## src/rtl/vram_writer.sv

```systemverilog
// Framebuffer write side: buffers CPU pixel writes in a small FIFO and
// issues one registered write strobe per cycle, with a hardware clear-screen fill.
module vram_writer #(
  parameter int WIDTH      = 320,
  parameter int HEIGHT     = 240,
  parameter int ADDR_W     = 17,
  parameter int FIFO_DEPTH = 4
) (
  input  logic              clk,
  input  logic              rst,
  input  logic              req_valid,
  output logic              req_ready,
  input  logic [8:0]        req_x,
  input  logic [7:0]        req_y,
  input  logic [7:0]        req_color,
  input  logic              fill_start,
  input  logic [7:0]        fill_color,
  output logic              busy,
  output logic [7:0]        oob_cnt,
  output logic              mem_we,
  output logic [ADDR_W-1:0] mem_addr,
  output logic [7:0]        mem_wdata
);

  localparam int PW = (FIFO_DEPTH > 1) ? $clog2(FIFO_DEPTH) : 1;
  localparam logic [ADDR_W-1:0] W_A  = ADDR_W'(WIDTH);
  localparam logic [ADDR_W-1:0] H_A  = ADDR_W'(HEIGHT);
  localparam logic [ADDR_W-1:0] LAST = ADDR_W'(WIDTH * HEIGHT - 1);
  localparam logic [PW:0]       FULL = (PW + 1)'(FIFO_DEPTH);

  typedef enum logic {IDLE, FILL} state_e;

  state_e              state_q;
  logic [ADDR_W+7:0]   fifo_q [FIFO_DEPTH];
  logic [PW-1:0]       wp_q, rp_q;
  logic [PW:0]         cnt_q;
  logic                fill_pend_q;
  logic [7:0]          fill_color_q;
  logic [ADDR_W-1:0]   fill_cnt_q;
  logic [7:0]          oob_q;
  logic                mem_we_q;
  logic [ADDR_W-1:0]   mem_addr_q;
  logic [7:0]          mem_wdata_q;

  logic                empty, full, acc, in_rng, push, pop;
  logic [ADDR_W-1:0]   x_a, y_a, pix_addr;

  assign empty    = (cnt_q == '0);
  assign full     = (cnt_q == FULL);
  assign req_ready = !full && !fill_pend_q && (state_q == IDLE);
  assign acc      = req_valid && req_ready;
  assign x_a      = ADDR_W'(req_x);
  assign y_a      = ADDR_W'(req_y);
  assign in_rng   = (x_a < W_A) && (y_a < H_A);
  assign pix_addr = y_a * W_A + x_a;
  assign push     = acc && in_rng;
  assign pop      = (state_q == IDLE) && !empty;

  assign busy      = !empty || fill_pend_q || (state_q == FILL) || mem_we_q;
  assign oob_cnt   = oob_q;
  assign mem_we    = mem_we_q;
  assign mem_addr  = mem_addr_q;
  assign mem_wdata = mem_wdata_q;

  always_ff @(posedge clk) begin
    if (push) fifo_q[wp_q] <= {pix_addr, req_color};
  end

  always_ff @(posedge clk) begin
    if (rst) begin
      state_q      <= IDLE;
      wp_q         <= '0;
      rp_q         <= '0;
      cnt_q        <= '0;
      fill_pend_q  <= 1'b0;
      fill_color_q <= '0;
      fill_cnt_q   <= '0;
      oob_q        <= '0;
      mem_we_q     <= 1'b0;
      mem_addr_q   <= '0;
      mem_wdata_q  <= '0;
    end else begin
      mem_we_q <= 1'b0;
      if (push) wp_q <= wp_q + 1'b1;
      if (pop)  rp_q <= rp_q + 1'b1;
      unique case ({push, pop})
        2'b10:   cnt_q <= cnt_q + 1'b1;
        2'b01:   cnt_q <= cnt_q - 1'b1;
        default: ;
      endcase
      // out-of-range requests complete the handshake but are only counted
      if (acc && !in_rng && oob_q != 8'hFF) oob_q <= oob_q + 1'b1;
      unique case (state_q)
        IDLE: begin
          if (fill_start && !fill_pend_q) begin
            fill_pend_q  <= 1'b1;
            fill_color_q <= fill_color;
          end
          if (!empty) begin
            mem_we_q                  <= 1'b1;
            {mem_addr_q, mem_wdata_q} <= fifo_q[rp_q];
          end else if (fill_pend_q) begin
            state_q    <= FILL;
            fill_cnt_q <= '0;
          end
        end
        FILL: begin
          mem_we_q    <= 1'b1;
          mem_addr_q  <= fill_cnt_q;
          mem_wdata_q <= fill_color_q;
          fill_cnt_q  <= fill_cnt_q + 1'b1;
          if (fill_cnt_q == LAST) begin
            state_q     <= IDLE;
            fill_pend_q <= 1'b0;
          end
        end
        default: state_q <= IDLE;
      endcase
    end
  end

endmodule

```

## config.mk

```make
export PLATFORM = ihp-sg13g2
export DESIGN_NAME = vram_writer
export DESIGN_NICKNAME = d
export VERILOG_FILES = /design/src/rtl/vram_writer.sv
export SDC_FILE = /design/constraint.sdc
export NUM_CORES = 1
export LEC_CHECK = 0
export ABC_CLOCK_PERIOD_IN_PS = 4600
export BUFFER_PORTS_ARGS = -buffer_cell sg13g2_buf_2
export CORE_MARGIN = 25
export CORE_UTILIZATION = 64
export DETAILED_ROUTE_END_ITERATION = 8
export PLACE_DENSITY = 0.95
export SLEW_MARGIN = 0
export SYNTH_ARGS = -nofsm -noshare
export SYNTH_HDL_FRONTEND = slang
export SYNTH_SLANG_ARGS = --single-unit
```

## constraint.sdc

```tcl
create_clock -name clk -period 4.6 [get_ports clk]
set_clock_uncertainty 0.2 [all_clocks]
set_input_delay 0 -clock clk [delete_from_list [all_inputs] [get_ports clk]]
set_output_delay 0 -clock clk [all_outputs]
set_load 0.01 [all_outputs]
```

## ihp-sg13g2_excerpts/config.mk

```make
# From ihp-sg13g2/config.mk (excerpt)
# The design's config.mk overrides what is set with ?=.
export DONT_USE_CELLS += \
sg13g2_lgcp_1 \
sg13g2_sighold \
sg13g2_slgcp_1 \
sg13g2_dfrbp_2
export IO_PLACER_V ?= Metal2
export IO_PLACER_H ?= Metal3
export MIN_ROUTING_LAYER    ?= Metal2
export MAX_ROUTING_LAYER    ?= Metal5
```

## ihp-sg13g2_excerpts/tech.lef

```lef
# From ihp-sg13g2/lef/sg13g2_tech.lef (excerpt)
LAYER Metal1
  TYPE ROUTING ;
  DIRECTION HORIZONTAL ;
  PITCH 0.42 ;
  WIDTH 0.16 ;
END Metal1
LAYER Metal2
  TYPE ROUTING ;
  DIRECTION VERTICAL ;
  PITCH 0.48 ;
  WIDTH 0.20 ;
END Metal2
LAYER Metal3
  TYPE ROUTING ;
  DIRECTION HORIZONTAL ;
  PITCH 0.42 ;
  WIDTH 0.20 ;
END Metal3
LAYER Metal4
  TYPE ROUTING ;
  DIRECTION VERTICAL ;
  PITCH 0.48 ;
  WIDTH 0.20 ;
END Metal4
LAYER Metal5
  TYPE ROUTING ;
  DIRECTION HORIZONTAL ;
  PITCH 0.42 ;
  WIDTH 0.20 ;
END Metal5
# From ihp-sg13g2/lef/sg13g2_stdcell.lef (excerpt)
SITE CoreSite
  CLASS CORE ;
  SIZE 0.48 BY 3.78 ;
END CoreSite
```

## ihp-sg13g2_excerpts/setRC.tcl

```tcl
# From ihp-sg13g2/setRC.tcl (excerpt)
# kohm/um and pF/um, for estimates until the routed wires are extracted.
set_layer_rc -layer Metal2 -resistance 2.53519E-03 -capacitance 1.69121E-04
set_layer_rc -layer Metal3 -resistance 1.54329E-03 -capacitance 1.82832E-04
set_layer_rc -layer Metal4 -resistance 6.31424E-04 -capacitance 1.66454E-04
set_layer_rc -layer Metal5 -resistance 6.84051E-04 -capacitance 8.57431E-05
set_wire_rc -signal -resistance 2.07259E-03 -capacitance 1.73072E-04
set_wire_rc -clock -resistance 2.48603E-03 -capacitance 1.44812E-04
```

## ihp-sg13g2_excerpts/cells.lib

```liberty
/* Excerpt of the cell library that the flow read, with its values unchanged. It holds, for a
   selection of cell families, the type with the most total area after synthesis of run 1. It also
   covers part of the worst setup path after synthesis of run 1. Some of that path's arcs have their
   delay table, with only the index points near the path's slews and loads. Of an arc's conditions,
   only those that set its delay on the path are kept. The other tables are samples, cut to their
   first index points. Other cells, attributes and tables are omitted. */
/* ihp-sg13g2/lib/sg13g2_stdcell_typ_1p20V_25C.lib */
library (sg13g2_stdcell_typ_1p20V_25C) {
  delay_model : table_lookup;
  capacitive_load_unit (1,pf);
  leakage_power_unit : "1pW";
  time_unit : "1ns";
  voltage_unit : "1V";
  nom_temperature : 25;
  nom_voltage : 1.2;
  operating_conditions (sg13g2_stdcell_typ_1p20V_25C) {
    process : 1;
    temperature : 25;
    voltage : 1.2;
  }
  lu_table_template (TIMING_DELAY_7x7ds1) {
    variable_1 : input_net_transition;
    variable_2 : total_output_net_capacitance;
  }
  power_lut_template (passive_POWER_7x1ds1) {
    variable_1 : input_transition_time;
  }
  cell (sg13g2_a21oi_1) {
    area : 9.072;
    cell_leakage_power : 114.477;
    pin (Y) {
      direction : "output";
      function : "!((A1*A2)+B1)";
      timing () {
        related_pin : "A1";
        timing_sense : negative_unate;
        timing_type : combinational;
        cell_fall (TIMING_DELAY_7x7ds1) {
          index_1 ("0.0186, 0.0966");
          index_2 ("0.001, 0.0234");
          values ( \
            "0.0394872, 0.134277", \
            "0.0686326, 0.176287" \
          );
        }
      }
    }
    pin (A1) {
      direction : "input";
      capacitance : 0.00301392;
    }
    pin (A2) {
      direction : "input";
      capacitance : 0.00304949;
    }
    pin (B1) {
      direction : "input";
      capacitance : 0.00287829;
    }
  }
  cell (sg13g2_and4_1) {
    area : 14.5152;
    pin (X) {
      direction : "output";
      function : "(A*B*C*D)";
      timing () {
        related_pin : "D";
        timing_sense : positive_unate;
        timing_type : combinational;
        cell_rise (TIMING_DELAY_7x7ds1) {
          index_1 ("0.0186, 0.0966");
          index_2 ("0.001, 0.0234");
          values ( \
            "0.139669, 0.222515", \
            "0.167619, 0.250848" \
          );
        }
      }
    }
    pin (A) {
      direction : "input";
      capacitance : 0.00236977;
    }
    pin (B) {
      direction : "input";
      capacitance : 0.00249579;
    }
    pin (C) {
      direction : "input";
      capacitance : 0.00249119;
    }
    pin (D) {
      direction : "input";
      capacitance : 0.00249915;
    }
  }
  cell (sg13g2_buf_2) {
    area : 9.072;
    pin (X) {
      direction : "output";
      function : "A";
      timing () {
        related_pin : "A";
        timing_sense : positive_unate;
        timing_type : combinational;
        cell_rise (TIMING_DELAY_7x7ds1) {
          index_1 ("0.0186, 0.0966");
          index_2 ("0.001, 0.0468, 0.078");
          values ( \
            "0.0560683, 0.126202, 0.169967", \
            "0.0935084, 0.164723, 0.20844" \
          );
        }
      }
    }
    pin (A) {
      direction : "input";
      capacitance : 0.00261926;
    }
  }
  cell (sg13g2_dfrbpq_1) {
    area : 48.9888;
    cell_leakage_power : 510.516;
    pin (Q) {
      direction : "output";
      function : "IQ";
    }
    pin (CLK) {
      direction : "input";
      capacitance : 0.00276968;
      internal_power () {
        rise_power (passive_POWER_7x1ds1) {
          index_1 ("0.0186, 0.0966");
          values ( \
            "0.0110468, 0.0106605" \
          );
        }
      }
    }
    pin (D) {
      direction : "input";
      capacitance : 0.00141962;
    }
    pin (RESET_B) {
      direction : "input";
      capacitance : 0.00508666;
    }
    ff (IQ,IQN) {
      clear : "RESET_B'";
      clocked_on : "CLK";
      next_state : "D";
    }
  }
  cell (sg13g2_mux2_1) {
    area : 18.144;
    cell_leakage_power : 246.339;
    pin (X) {
      direction : "output";
      function : "(!S*A0)+(S*A1)";
      timing () {
        related_pin : "S";
        timing_sense : negative_unate;
        timing_type : combinational;
        when : "(A0 * !A1)";
        cell_rise (TIMING_DELAY_7x7ds1) {
          index_1 ("0.0186, 0.0966, 0.174");
          index_2 ("0.001, 0.0234");
          values ( \
            "0.115562, 0.184804", \
            "0.148863, 0.218209", \
            "0.169573, 0.238893" \
          );
        }
      }
    }
    pin (A0) {
      direction : "input";
      capacitance : 0.00278055;
    }
    pin (A1) {
      direction : "input";
      capacitance : 0.00288461;
    }
    pin (S) {
      direction : "input";
      capacitance : 0.00505031;
    }
  }
  cell (sg13g2_nand2_1) {
    area : 7.2576;
    cell_leakage_power : 81.2456;
    pin (Y) {
      direction : "output";
      function : "!(A*B)";
    }
    pin (A) {
      direction : "input";
      capacitance : 0.00288593;
    }
    pin (B) {
      direction : "input";
      capacitance : 0.00297812;
    }
  }
  cell (sg13g2_nand3_1) {
    area : 9.072;
    pin (Y) {
      direction : "output";
      function : "!(A*B*C)";
      timing () {
        related_pin : "C";
        timing_sense : negative_unate;
        timing_type : combinational;
        cell_fall (TIMING_DELAY_7x7ds1) {
          index_1 ("0.0186, 0.0966");
          index_2 ("0.001, 0.0234");
          values ( \
            "0.0571511, 0.192513", \
            "0.0828929, 0.223763" \
          );
        }
      }
    }
    pin (A) {
      direction : "input";
      capacitance : 0.00287977;
    }
    pin (B) {
      direction : "input";
      capacitance : 0.00300949;
    }
    pin (C) {
      direction : "input";
      capacitance : 0.00297917;
    }
  }
  cell (sg13g2_nor2_1) {
    area : 7.2576;
    cell_leakage_power : 82.9235;
    pin (Y) {
      direction : "output";
      function : "!(A+B)";
    }
    pin (A) {
      direction : "input";
      capacitance : 0.00304068;
    }
    pin (B) {
      direction : "input";
      capacitance : 0.00291906;
    }
  }
  cell (sg13g2_nor4_1) {
    area : 10.8864;
    pin (Y) {
      direction : "output";
      function : "!(A+B+C+D)";
      timing () {
        related_pin : "B";
        timing_sense : negative_unate;
        timing_type : combinational;
        cell_rise (TIMING_DELAY_7x7ds1) {
          index_1 ("0.0186, 0.0966, 0.174");
          index_2 ("0.001, 0.0234");
          values ( \
            "0.110973, 0.377816", \
            "0.136035, 0.404107", \
            "0.152795, 0.425111" \
          );
        }
      }
    }
    pin (A) {
      direction : "input";
      capacitance : 0.00298675;
    }
    pin (B) {
      direction : "input";
      capacitance : 0.003003;
    }
    pin (C) {
      direction : "input";
      capacitance : 0.00297233;
    }
    pin (D) {
      direction : "input";
      capacitance : 0.00283259;
    }
  }
}
```

# Word level (Yosys, flattened, before mapping)

Memories as Yosys holds them, arrays and structs flattened. A register that Yosys moved wholly into a read port is not among the register bits.
Cells that the tools add are included.
Widths: inputs -> output; s select.

Output and inout port bits: 36
Bits of input ports: 37
Bits in latches: 0
Memory bits (writable): 100
Memories: 1
Logic and storage cells: 75
Register bits: 68
Bits in read-only memories: 0

Eq/ne operators: 10
Reductions and logical operators: 21
Divide/modulo/power cells: 0
Bitwise gates (word level): 1
$mul: 1
Add/sub/neg operators: 7
Shifts and indexed selects: 0
Multiplexer cells: 21
$lt $le $gt $ge: 2

Memory list:

| memory | depth | bits a word | read ports | clocked after memory_dff | wr ports | line | text |
|---|---|---|---|---|---|---|---|
| fifo_q | 4     | 25          | 1          | 1                        | 1        | 34   | `logic [ADDR_W+7:0] fifo_q [FIFO_DEPTH];` |

Operators with widths:

| kind                  | number |
|---|---|
| $pmux 17 s2           | 2 |
| $mux 17               | 3 |
| $add 17x1->17 const B | 1 |
| $add 17x9->17         | 1 |
| $eq 17x17->1 const B  | 1 |
| $pmux 8 s2            | 1 |
| $mul 8x3->11 const B  | 1 |
| $logic_and 1x1->1     | 9 |
| $lt 9x9->1 const B    | 1 |
| $add 8x1->8 const B   | 1 |
| $lt 8x8->1 const B    | 1 |
| $mux 1                | 8 |
| $mux 8                | 1 |
| $ne 8x8->1 const B    | 1 |
| $ne 2x2->1 const B    | 3 |
| $pmux 1 s2            | 3 |
| $pmux 3 s2            | 1 |
| $reduce_and 2->1      | 3 |
| $add 2x1->2 const B   | 2 |
| $logic_not 1->1       | 4 |
| $mux 2                | 2 |
| $ne 2x1->1 const B    | 2 |
| $add 3x1->3 const B   | 1 |
| $eq 3x3->1 const B    | 1 |
| 7 further kinds       | 9 |

# Depth between registers and ports, before layout

Gate-level depths: netlist of run 1.

Word-level depth: 8
Mapped depth: 10
Mapped depth without buffers: 7

# Worst setup path after synthesis of run 1

No wires, ideal clock.

Path kind: register -> register
Start: reg fill_cnt_q[0]
End: reg fill_cnt_q[16]
Setup time: 0.126 ns
Required time: 4.274 ns
Setup slack: 3.002 ns
Clock period less this slack: 1.598 ns
Buffers on the path: 3
Arrival time: 1.272 ns
Stages on the path, launching flop included: 11
Path through: dfrbpq_1 > buf_4 > nand3_1 > buf_2 > nor4_1 > and3_1 > buf_2 > and4_1 > nand3_1 > mux2_1 > a21oi_1

Word-level cells in the longest chain between the ends: 2

Ends and longest elaborated chain:

| what                   | line | text |
|---|---|---|
| from (decl)            | 39   | `logic [ADDR_W-1:0] fill_cnt_q;` |
| from (signal assigned) | 111  | `fill_cnt_q <= fill_cnt_q + 1'b1;` |
| $add 17x1->17          | 111  |  |
| $pmux 17 s2            | 93   | `unique case (state_q)` |

No other way between the ends.
A chain may end at the register's enable or synchronous reset.

# Final worst setup path of run 1

Start: reg state_q
End: mem fifo_q[0][13] (netlist bit)

Word-level cells in the longest chain between the ends: 6

Ends and longest elaborated chain:

| what                         | line | text |
|---|---|---|
| from (decl)                  | 33   | `state_e state_q;` |
| from (signal assigned)       | 71   | `state_q <= IDLE;` |
| from (signal assigned)       | 103  | `state_q <= FILL;` |
| from (signal assigned)       | 113  | `state_q <= IDLE;` |
| $not 1->1                    | n/a  |  |
| $logic_and 1x1->1            | 50   | `assign req_ready = !full && !fill_pend_q && (state_q == IDLE);` |
| $logic_and 1x1->1            | 51   | `assign acc = req_valid && req_ready;` |
| $logic_and 1x1->1            | 56   | `assign push = acc && in_rng;` |
| $mux 1                       | 66   | `if (push) fifo_q[wp_q] <= {pix_addr, req_color};` |
| $mux 1 (implied by the code) | 66   |  |
| to (decl)                    | 34   |  |

No other way between the ends.

# The excerpt's cells in the synthesized netlist of run 1

Instances and area:

| cell type        | number | area (um^2) |
|---|---|---|
| dfrbpq_1         | 170    | 8328.1 |
| mux2_1           | 120    | 2177.3 |
| nand2_1          | 78     | 566.1 |
| a21oi_1          | 59     | 535.2 |
| nor2_1           | 65     | 471.7 |
| nand3_1          | 24     | 217.7 |
| buf_2            | 13     | 117.9 |
| and4_1           | 5      | 72.6 |
| nor4_1           | 3      | 32.7 |
| other types (30) | 241    | 3365.6 |
| all cells        | 778    | 15884.9 |

# Slew, load and delay along the worst setup path after synthesis of run 1

No wires, ideal clock.

Path kind: register -> register
Clock arrival at the launching flip-flop: 0.0000 ns

Arcs:

| cell type | arc      | edge in and out | input slew (ns) | fanout | load (pF) | arc delay (ns) | arrival at the output (ns) |
|---|---|---|---|---|---|---|---|
| dfrbpq_1  | CLK to Q | rise to rise    | 0.0000          | 1      | 0.0039    | 0.1557         | 0.1557 |
| buf_4     | A to X   | rise to rise    | 0.0281          | 6      | 0.0177    | 0.0897         | 0.2453 |
| nand3_1   | A to Y   | rise to fall    | 0.0354          | 1      | 0.0026    | 0.0592         | 0.3045 |
| buf_2     | A to X   | fall to fall    | 0.0524          | 6      | 0.0203    | 0.1029         | 0.4074 |
| nor4_1    | B to Y   | fall to rise    | 0.0444          | 2      | 0.0056    | 0.1738         | 0.5812 |
| and3_1    | C to X   | rise to rise    | 0.1622          | 1      | 0.0027    | 0.1553         | 0.7365 |
| buf_2     | A to X   | rise to rise    | 0.0328          | 5      | 0.0149    | 0.0842         | 0.8207 |
| and4_1    | D to X   | rise to rise    | 0.0424          | 2      | 0.0062    | 0.1674         | 0.9881 |
| nand3_1   | C to Y   | rise to fall    | 0.0518          | 1      | 0.0050    | 0.0927         | 1.0808 |
| mux2_1    | S to X   | fall to rise    | 0.0719          | 1      | 0.0030    | 0.1445         | 1.2253 |
| a21oi_1   | A1 to Y  | rise to fall    | 0.0331          | 1      | 0.0014    | 0.0468         | 1.2721 |

Arrival time: 1.2721 ns
Required time: 4.2740 ns
Setup slack: 3.0019 ns

==> results.toml, run 1 <==
[synthesis]
synth_top_flop_cell = "dfrbpq_1"
yosys.area.top_type = "dfrbpq_1"
synthCells = 778
yosys-top-cells-area = "dfrbpq_1 (52%), mux2_1 (14%), mux4_1 (6.0%)"
seq_area_frac_synth = 0.524
synth.most_common_cell = "dfrbpq_1"
synth.top_cell.area_share = 0.524
syn_area_per_cell_sq_um = 20.4
yosysWarnings = 1
syn_area_sq_um = 15900
ys_top_cells_by_count = "dfrbpq_1 (170), mux2_1 (120), nand2_1 (78)"
synth_cell_types = 39
synth_seq_cells = 170

[flow_run]
max-cap-violations = 0

[clock_tree]
cts_buffer_depth = 3
numCtsBuffers = 49
cts_root_buffer = "buf_8"
clk_latency_ns = 0.38
cts_tree = "built"
post_cts_resized = 0
htreeDepth = 5
cts_num_sinks = 170
path_clk_slew_ns = 0.03
cts_setup_buffers = 0

[sta]
setup_viol = 0
timing.fmax_ghz = 0.357
drv_slew = 0
fin_crit_ns = 2.80
finalHoldViolations = 0
worstMarginPinSlew_ns = 0.856
timing.final.crit_share = 0.609
tns_ns = 0
drv_fanout = 1
max_slew_margin = 0.659
rsz0062_at_grt = "no"

[layout]
nNetsFinal = 1144
final_util = 0.810
regArea_sq_um = 8330
area_growth_pct = 24.0
final_cell_area_sq_um = 19700
fillers = 772
drive_gt1_frac = 0.120
multi_input_area_sq_um = 6670
num_antenna_cells = 0

[placement]
placed_area_sq_um = 17400
dp_hpwl_microns = 21700
io_buffers = 72
place.gp.congestion = 0.524

[critical_path]
criticalPathCategory = "register to register"
critical_path.endpoint_type = "register"
cpMostUsedCell = "buf_1"
crit_chain = "or2_1, a21oi_2, nand4_1, nor3_1, buf_1, buf_1, mux2_1"
rr_endpoint = "fifo_q[0][13]$_DFFE_PP_"
slowest_delay_ns = 0.74
rrSetupSlack_ns = 1.80
critical_path_arrival_ns = 2.86
required_ns = 4.66
cp-start-kind = "register"
rr_startpoint = "state_q$_SDFF_PP0_"
rr_worst_depth = 7
crit_fanout = 8
cpMaxStageDelayCell = "nor3_1"

[hold_path]
hold_end = "fifo_q[1][24]$_DFFE_PP_"
hold_class = "input pin to register"
hold_path_depth = 5
hp-start = "req_y[6]"

[drt]
drtAntennaViolNets = 0
vias = 7592
drt_first_pass_iters = 5
drc = 0
wl_per_cell_microns = 36.0
drt_wl_total_microns = 40100
drt-initial-drc-count = 968
vias_per_cell = 6.81

[floorplan]
dieArea_sq_um = 43100
tap_cells = 0
core-area_sq_um = 24300
rows = 41
pin_count = 73
die_h_microns = 208
start_util = 0.653
die_x_microns = 208

[grt]
grt_start_max_net_pins = 17
grt_pass1_vias = 7377
antenna_found_initial = 0
overflow = 0
grt_pass1_wl_microns = 57400
grtUsageTotal = 0.120

[outcome]
failed_checks = "max-fanout violations"
outcome = "finished, violations left"

[power_and_ir_drop]
ir_drop_mv = 1.89
p_per_area_nw_per_um2 = 262
static-leakage-power_uw = 0.460
## worst max path at each step
stage,from,cells past startpoint,to
finish,state_q$_SDFF_PP0_,7,fifo_q[0][13]$_DFFE_PP_
global placement,state_q$_SDFF_PP0_,7,fifo_q[0][0]$_DFFE_PP_
CTS,state_q$_SDFF_PP0_,7,fifo_q[0][13]$_DFFE_PP_
floorplan,fill_cnt_q[0]$_SDFFE_PP0P_,10,fill_cnt_q[16]$_SDFFE_PP0P_
detailed placement,state_q$_SDFF_PP0_,7,fifo_q[0][8]$_DFFE_PP_
global route,state_q$_SDFF_PP0_,7,fifo_q[0][24]$_DFFE_PP_
## metrics by stage
stage	setup WS [ns]	hold slack, ns	power [uW]	cells
after CTS	1.89	0.00172	5050	1112
after floorplan	3.00	-0.0942	3200	947
after global routing	1.66	-0.00688	5300	1115
after detailed placement	2.01	-0.0269	3440	1010
after global placement	2.17	-0.0266	3400	1010
final	1.80	0.0136	5160	1115
## timing repair
| action | 4_1_cts | 5_1_grt |
|---|---|---|
| hold endpoints to repair | 138 | 3 |
| setup endpoints to repair | 0 | 0 |
| hold buffers | 43 | 3 |
## state kept, by name (all words and copies together), names as in the netlist, 3 cells and up, named ones only
| register | count |
|---|---|
| cnt_q | 3 |
| fill_color_q | 8 |
| fifo_q | 100 |
| mem_wdata | 8 |
| mem_addr | 17 |
| oob_cnt | 8 |
| fill_cnt_q | 17 |
## final cells by class
| type | instances | area share |
|---|---|---|
| multi-input combinational | 526 | 0.339 |
| timing repair buffer | 177 | 0.0930 |
| sequential | 170 | 0.423 |
| clock buffer | 49 | 0.0764 |
| tie | 170 | 0.0626 |
| clock inverter | 10 | 0.00276 |
| inverter | 13 | 0.00387 |
## where the power goes
group / switching, uW / internal, uW
Clock: 545 / 1040
Combinational: 474 / 511
Sequential: 162 / 2430
Total: 1180 / 3980
## layer usage
layer	wire length, microns	track usage	vias up
Metal3	14800	0.156	567
Metal5	79	0.000822	-
Metal4	5090	0.0233	12
Metal2	20100	0.322	3622
Metal1	-	-	3391
## kinds of logic after synthesis
kind of cell / Yosys count / synth area share
other cells: 1 / 0.000457
mux: 145 / 0.197
xor+xnor: 30 / 0.0274
compound gates: 101 / 0.0604
flops: 170 / 0.524
buf+inv: 81 / 0.0554
simple gates: 250 / 0.135
## critical path, delay by kind of cell (launching register included)
family | cells | cell delay, ns
buffers and inverters | 2 | 0.58
AOI/OAI and AO/OA | 1 | 0.14
and+or+nand+nor | 3 | 1.28
DFF | 1 | 0.25
muxes | 1 | 0.22
## placed cells by master (no fill, tap or decap), types with 25 or more instances in the layout
master	count
a21oi_1	59
buf_1	59
buf_2	72
buf_8	33
dfrbpq_1	170
dlygate4sd3_1	46
mux2_1	120
mux4_1	25
nand2_1	78
nor2_1	65
o21ai_1	30
tiehi	170
(Power assumes the default switching activity.)
==> run 2, diff against run 1 <==
--- a/config.mk
+++ b/config.mk
@@ -5,12 +5,13 @@
 export SDC_FILE = /design/constraint.sdc
 export NUM_CORES = 1
 export LEC_CHECK = 0
-export ABC_CLOCK_PERIOD_IN_PS = 4600
+export ABC_AREA = 1
+export ABC_CLOCK_PERIOD_IN_PS = 2700
 export BUFFER_PORTS_ARGS = -buffer_cell sg13g2_buf_2
 export CORE_MARGIN = 25
-export CORE_UTILIZATION = 64
+export CORE_UTILIZATION = 59
 export DETAILED_ROUTE_END_ITERATION = 8
-export PLACE_DENSITY = 0.95
+export PLACE_DENSITY = 0.94
 export SLEW_MARGIN = 0
 export SYNTH_ARGS = -nofsm -noshare
 export SYNTH_HDL_FRONTEND = slang
==> constraint.sdc (replaced) <==
create_clock -name clk -period 2.7 [get_ports clk]
set_clock_uncertainty 0.2 [all_clocks]
set_input_delay 0 -clock clk [delete_from_list [all_inputs] [get_ports clk]]
set_output_delay 0 -clock clk [all_outputs]
set_load 0.01 [all_outputs]
==> run 2 against run 1 <==
Clock-buffer cell count did not move. Hold slack improved by 0.013 ns. The flow still finishes with violations (max-fanout violations). Cell count rose by 21%. Largest cell class unchanged. First-iteration DRC count fell by 1.2%. Critical path depth rose by 6.
==> results.toml, run 2 <==
[outcome]
outcome = "finished, violations left"
failed_checks = "max-fanout violations"

[grt]
grt_pass1_vias = 8082
grt_pass1_wl_microns = 58500
grtUsageTotal = 0.114
overflow = 0
grt_start_max_net_pins = 17
antenna_found_initial = 0

[synthesis]
ys_top_cells_by_count = "dfrbpq_1 (170), a21oi_1 (139), nand2_1 (129)"
synth_cell_types = 30
yosysWarnings = 1
synth.most_common_cell = "dfrbpq_1"
yosys-top-cells-area = "dfrbpq_1 (55%), a21oi_1 (8.4%), o21ai_1 (6.9%)"
synthCells = 964
synth.top_cell.area_share = 0.553
synth_top_flop_cell = "dfrbpq_1"
seq_area_frac_synth = 0.553
yosys.area.top_type = "dfrbpq_1"
syn_area_per_cell_sq_um = 15.6
syn_area_sq_um = 15100
synth_seq_cells = 170

[placement]
place.gp.congestion = 0.516
placed_area_sq_um = 17000
dp_hpwl_microns = 21800
placed_cells = 1219
io_buffers = 72

[clock_tree]
cts_tree = "built"
numCtsBuffers = 49
clk_latency_ns = 0.38
cts_root_buffer = "buf_8"
path_clk_slew_ns = 0.03
cts_num_sinks = 170
cts_buffer_depth = 3
cts_setup_buffers = 0
htreeDepth = 5

[power_and_ir_drop]
static-leakage-power_uw = 0.481
p_per_area_nw_per_um2 = 480
ir_drop_mv = 13.8

[drt]
drtAntennaViolNets = 0
wl_metal4_microns = 5090
wl_metal3_microns = 14400
drt_wl_total_microns = 38300
vias = 8579
wl_per_cell_microns = 28.4
vias_per_cell = 6.37
drc = 0
wl_metal2_microns = 18700
drt-initial-drc-count = 956
drt_first_pass_iters = 5

[floorplan]
die_h_microns = 210
pin_count = 73
tap_cells = 0
core-area_sq_um = 24600
start_util = 0.611
rows = 41
die_x_microns = 210
dieArea_sq_um = 44000

[layout]
fin_cells = 1347
final_cell_mix = "dfrbpq_1 (170), tiehi (170), a21oi_1 (139)"
area_growth_pct = 30.7
nNetsFinal = 1376
largest_register_ff_count = 100
regMostFlops = "fifo_q"
num_antenna_cells = 0
drive_gt1_frac = 0.0987
final_util = 0.799
final_cell_area_sq_um = 19700

[flow_run]
max-cap-violations = 0

[critical_path]
criticalPathCategory = "register to register"
required_ns = 2.73
critical_path_arrival_ns = 2.43
crit_fanout = 8
cp-start-kind = "register"
critical_path.endpoint_type = "register"

[sta]
drv_fanout = 1
setup_viol = 0
max_slew_margin = 0.807
timing.final.crit_share = 0.889
tns_ns = 0
fin_crit_ns = 2.40
rsz0062_at_grt = "no"
worstMarginPinSlew_ns = 0.483
drv_slew = 0
finalHoldViolations = 0
timing.fmax_ghz = 0.416

[hold_path]
hold_class = "input pin to register"
run 2: cell types whose count changed in the layout (fill, tap and decap cells not counted), sizes merged, moves of 23 or more:
| cell | before | now |
|---|---|---|
| mux4 | 25 | 0 |
| mux2 | 120 | 12 |
| a21oi | 61 | 139 |
| nand2 | 78 | 132 |
| o21ai | 30 | 114 |
| nor2 | 66 | 119 |
| inv | 23 | 113 |
| dlygate4sd3 | 46 | 69 |
run 2: critical path, cell delays in order, from the launching register on:
cell and delay, ns:
dfrbpq_1 0.23, nor2_1 0.17, o21ai_1 0.12, inv_1 0.09, nand2_1 0.11, nor2_2 0.14, inv_1 0.07, nor2_1 0.15
inv_1 0.09, nor2_1 0.30, buf_1 0.23, buf_1 0.18, nor2_1 0.08, a21oi_1 0.11
run 2: repair_timing:
item,in CTS,in global routing
endpoints found under the hold margin,139,1
hold buffers,68,1
gates resized for setup,0,0
run 2: logic make-up (layout without fill, tap and decap cells):
group | count (synthesis) | after routing | share of synthesized area
AOI/OAI and AO/OA | 286 | 286 | 0.178
xor gates and xnor gates | 25 | 25 | 0.0241
buffers and inverters | 160 | 374 | 0.0683
DFF | 170 | 170 | 0.553
muxes | 12 | 12 | 0.0145
other | 1 | 170 | 0.000482
and+or+nand+nor | 310 | 310 | 0.161
run 2: report_power, final:
| part | internal (uW) | switching, uW |
|---|---|---|
| logic | 731 | 1340 |
| registers | 4410 | 300 |
| clock network | 1770 | 895 |
| total | 6910 | 2530 |
run 2: final timing paths:
check / start / to / slack (ns) / depth (start not counted)
max: state_q$_SDFF_PP0_ / fifo_q[1][21]$_DFFE_PP_ / 0.30 / 13
min: req_x[1] / fifo_q[0][9]$_DFFE_PP_ / 0.03 / 4
max reg2reg: state_q$_SDFF_PP0_ / fifo_q[1][21]$_DFFE_PP_ / 0.30 / 13
min reg2reg: fifo_q[3][23]$_DFFE_PP_ / fifo_q[3][23]$_DFFE_PP_ / 0.10 / 2
run 2: routing by layer:
| layer | vias up | share of wire | GRT usage |
|---|---|---|---|
| Metal1 | 3915 | - | - |
| Metal2 | 3987 | 0.49 | 0.305 |
| Metal3 | 656 | 0.38 | 0.149 |
| Metal4 | 21 | 0.13 | 0.0227 |
| Metal5 | - | 0.0018 | 0 |
run 2: final cells by class:
cell class,count,area (sq um)
timing repair buffer,212,2300
multi-input combinational,633,5690
fill,838,4950
clock buffer,49,1500
clock inverter,10,54.4
inverter,103,561
sequential,170,8330
tie,170,1230
run 2: per-stage QoR:
stage                     total power, uW  hold slack (ns)  worst slack, ns
final                                9440           0.0266            0.299
after global routing                 9790           0.0237            0.149
after CTS                            9190          0.00122            0.534
after detailed placement             6450          -0.0264            0.664
after global placement               6340          -0.0305            0.814
after floorplan                      5820           -0.101             1.13
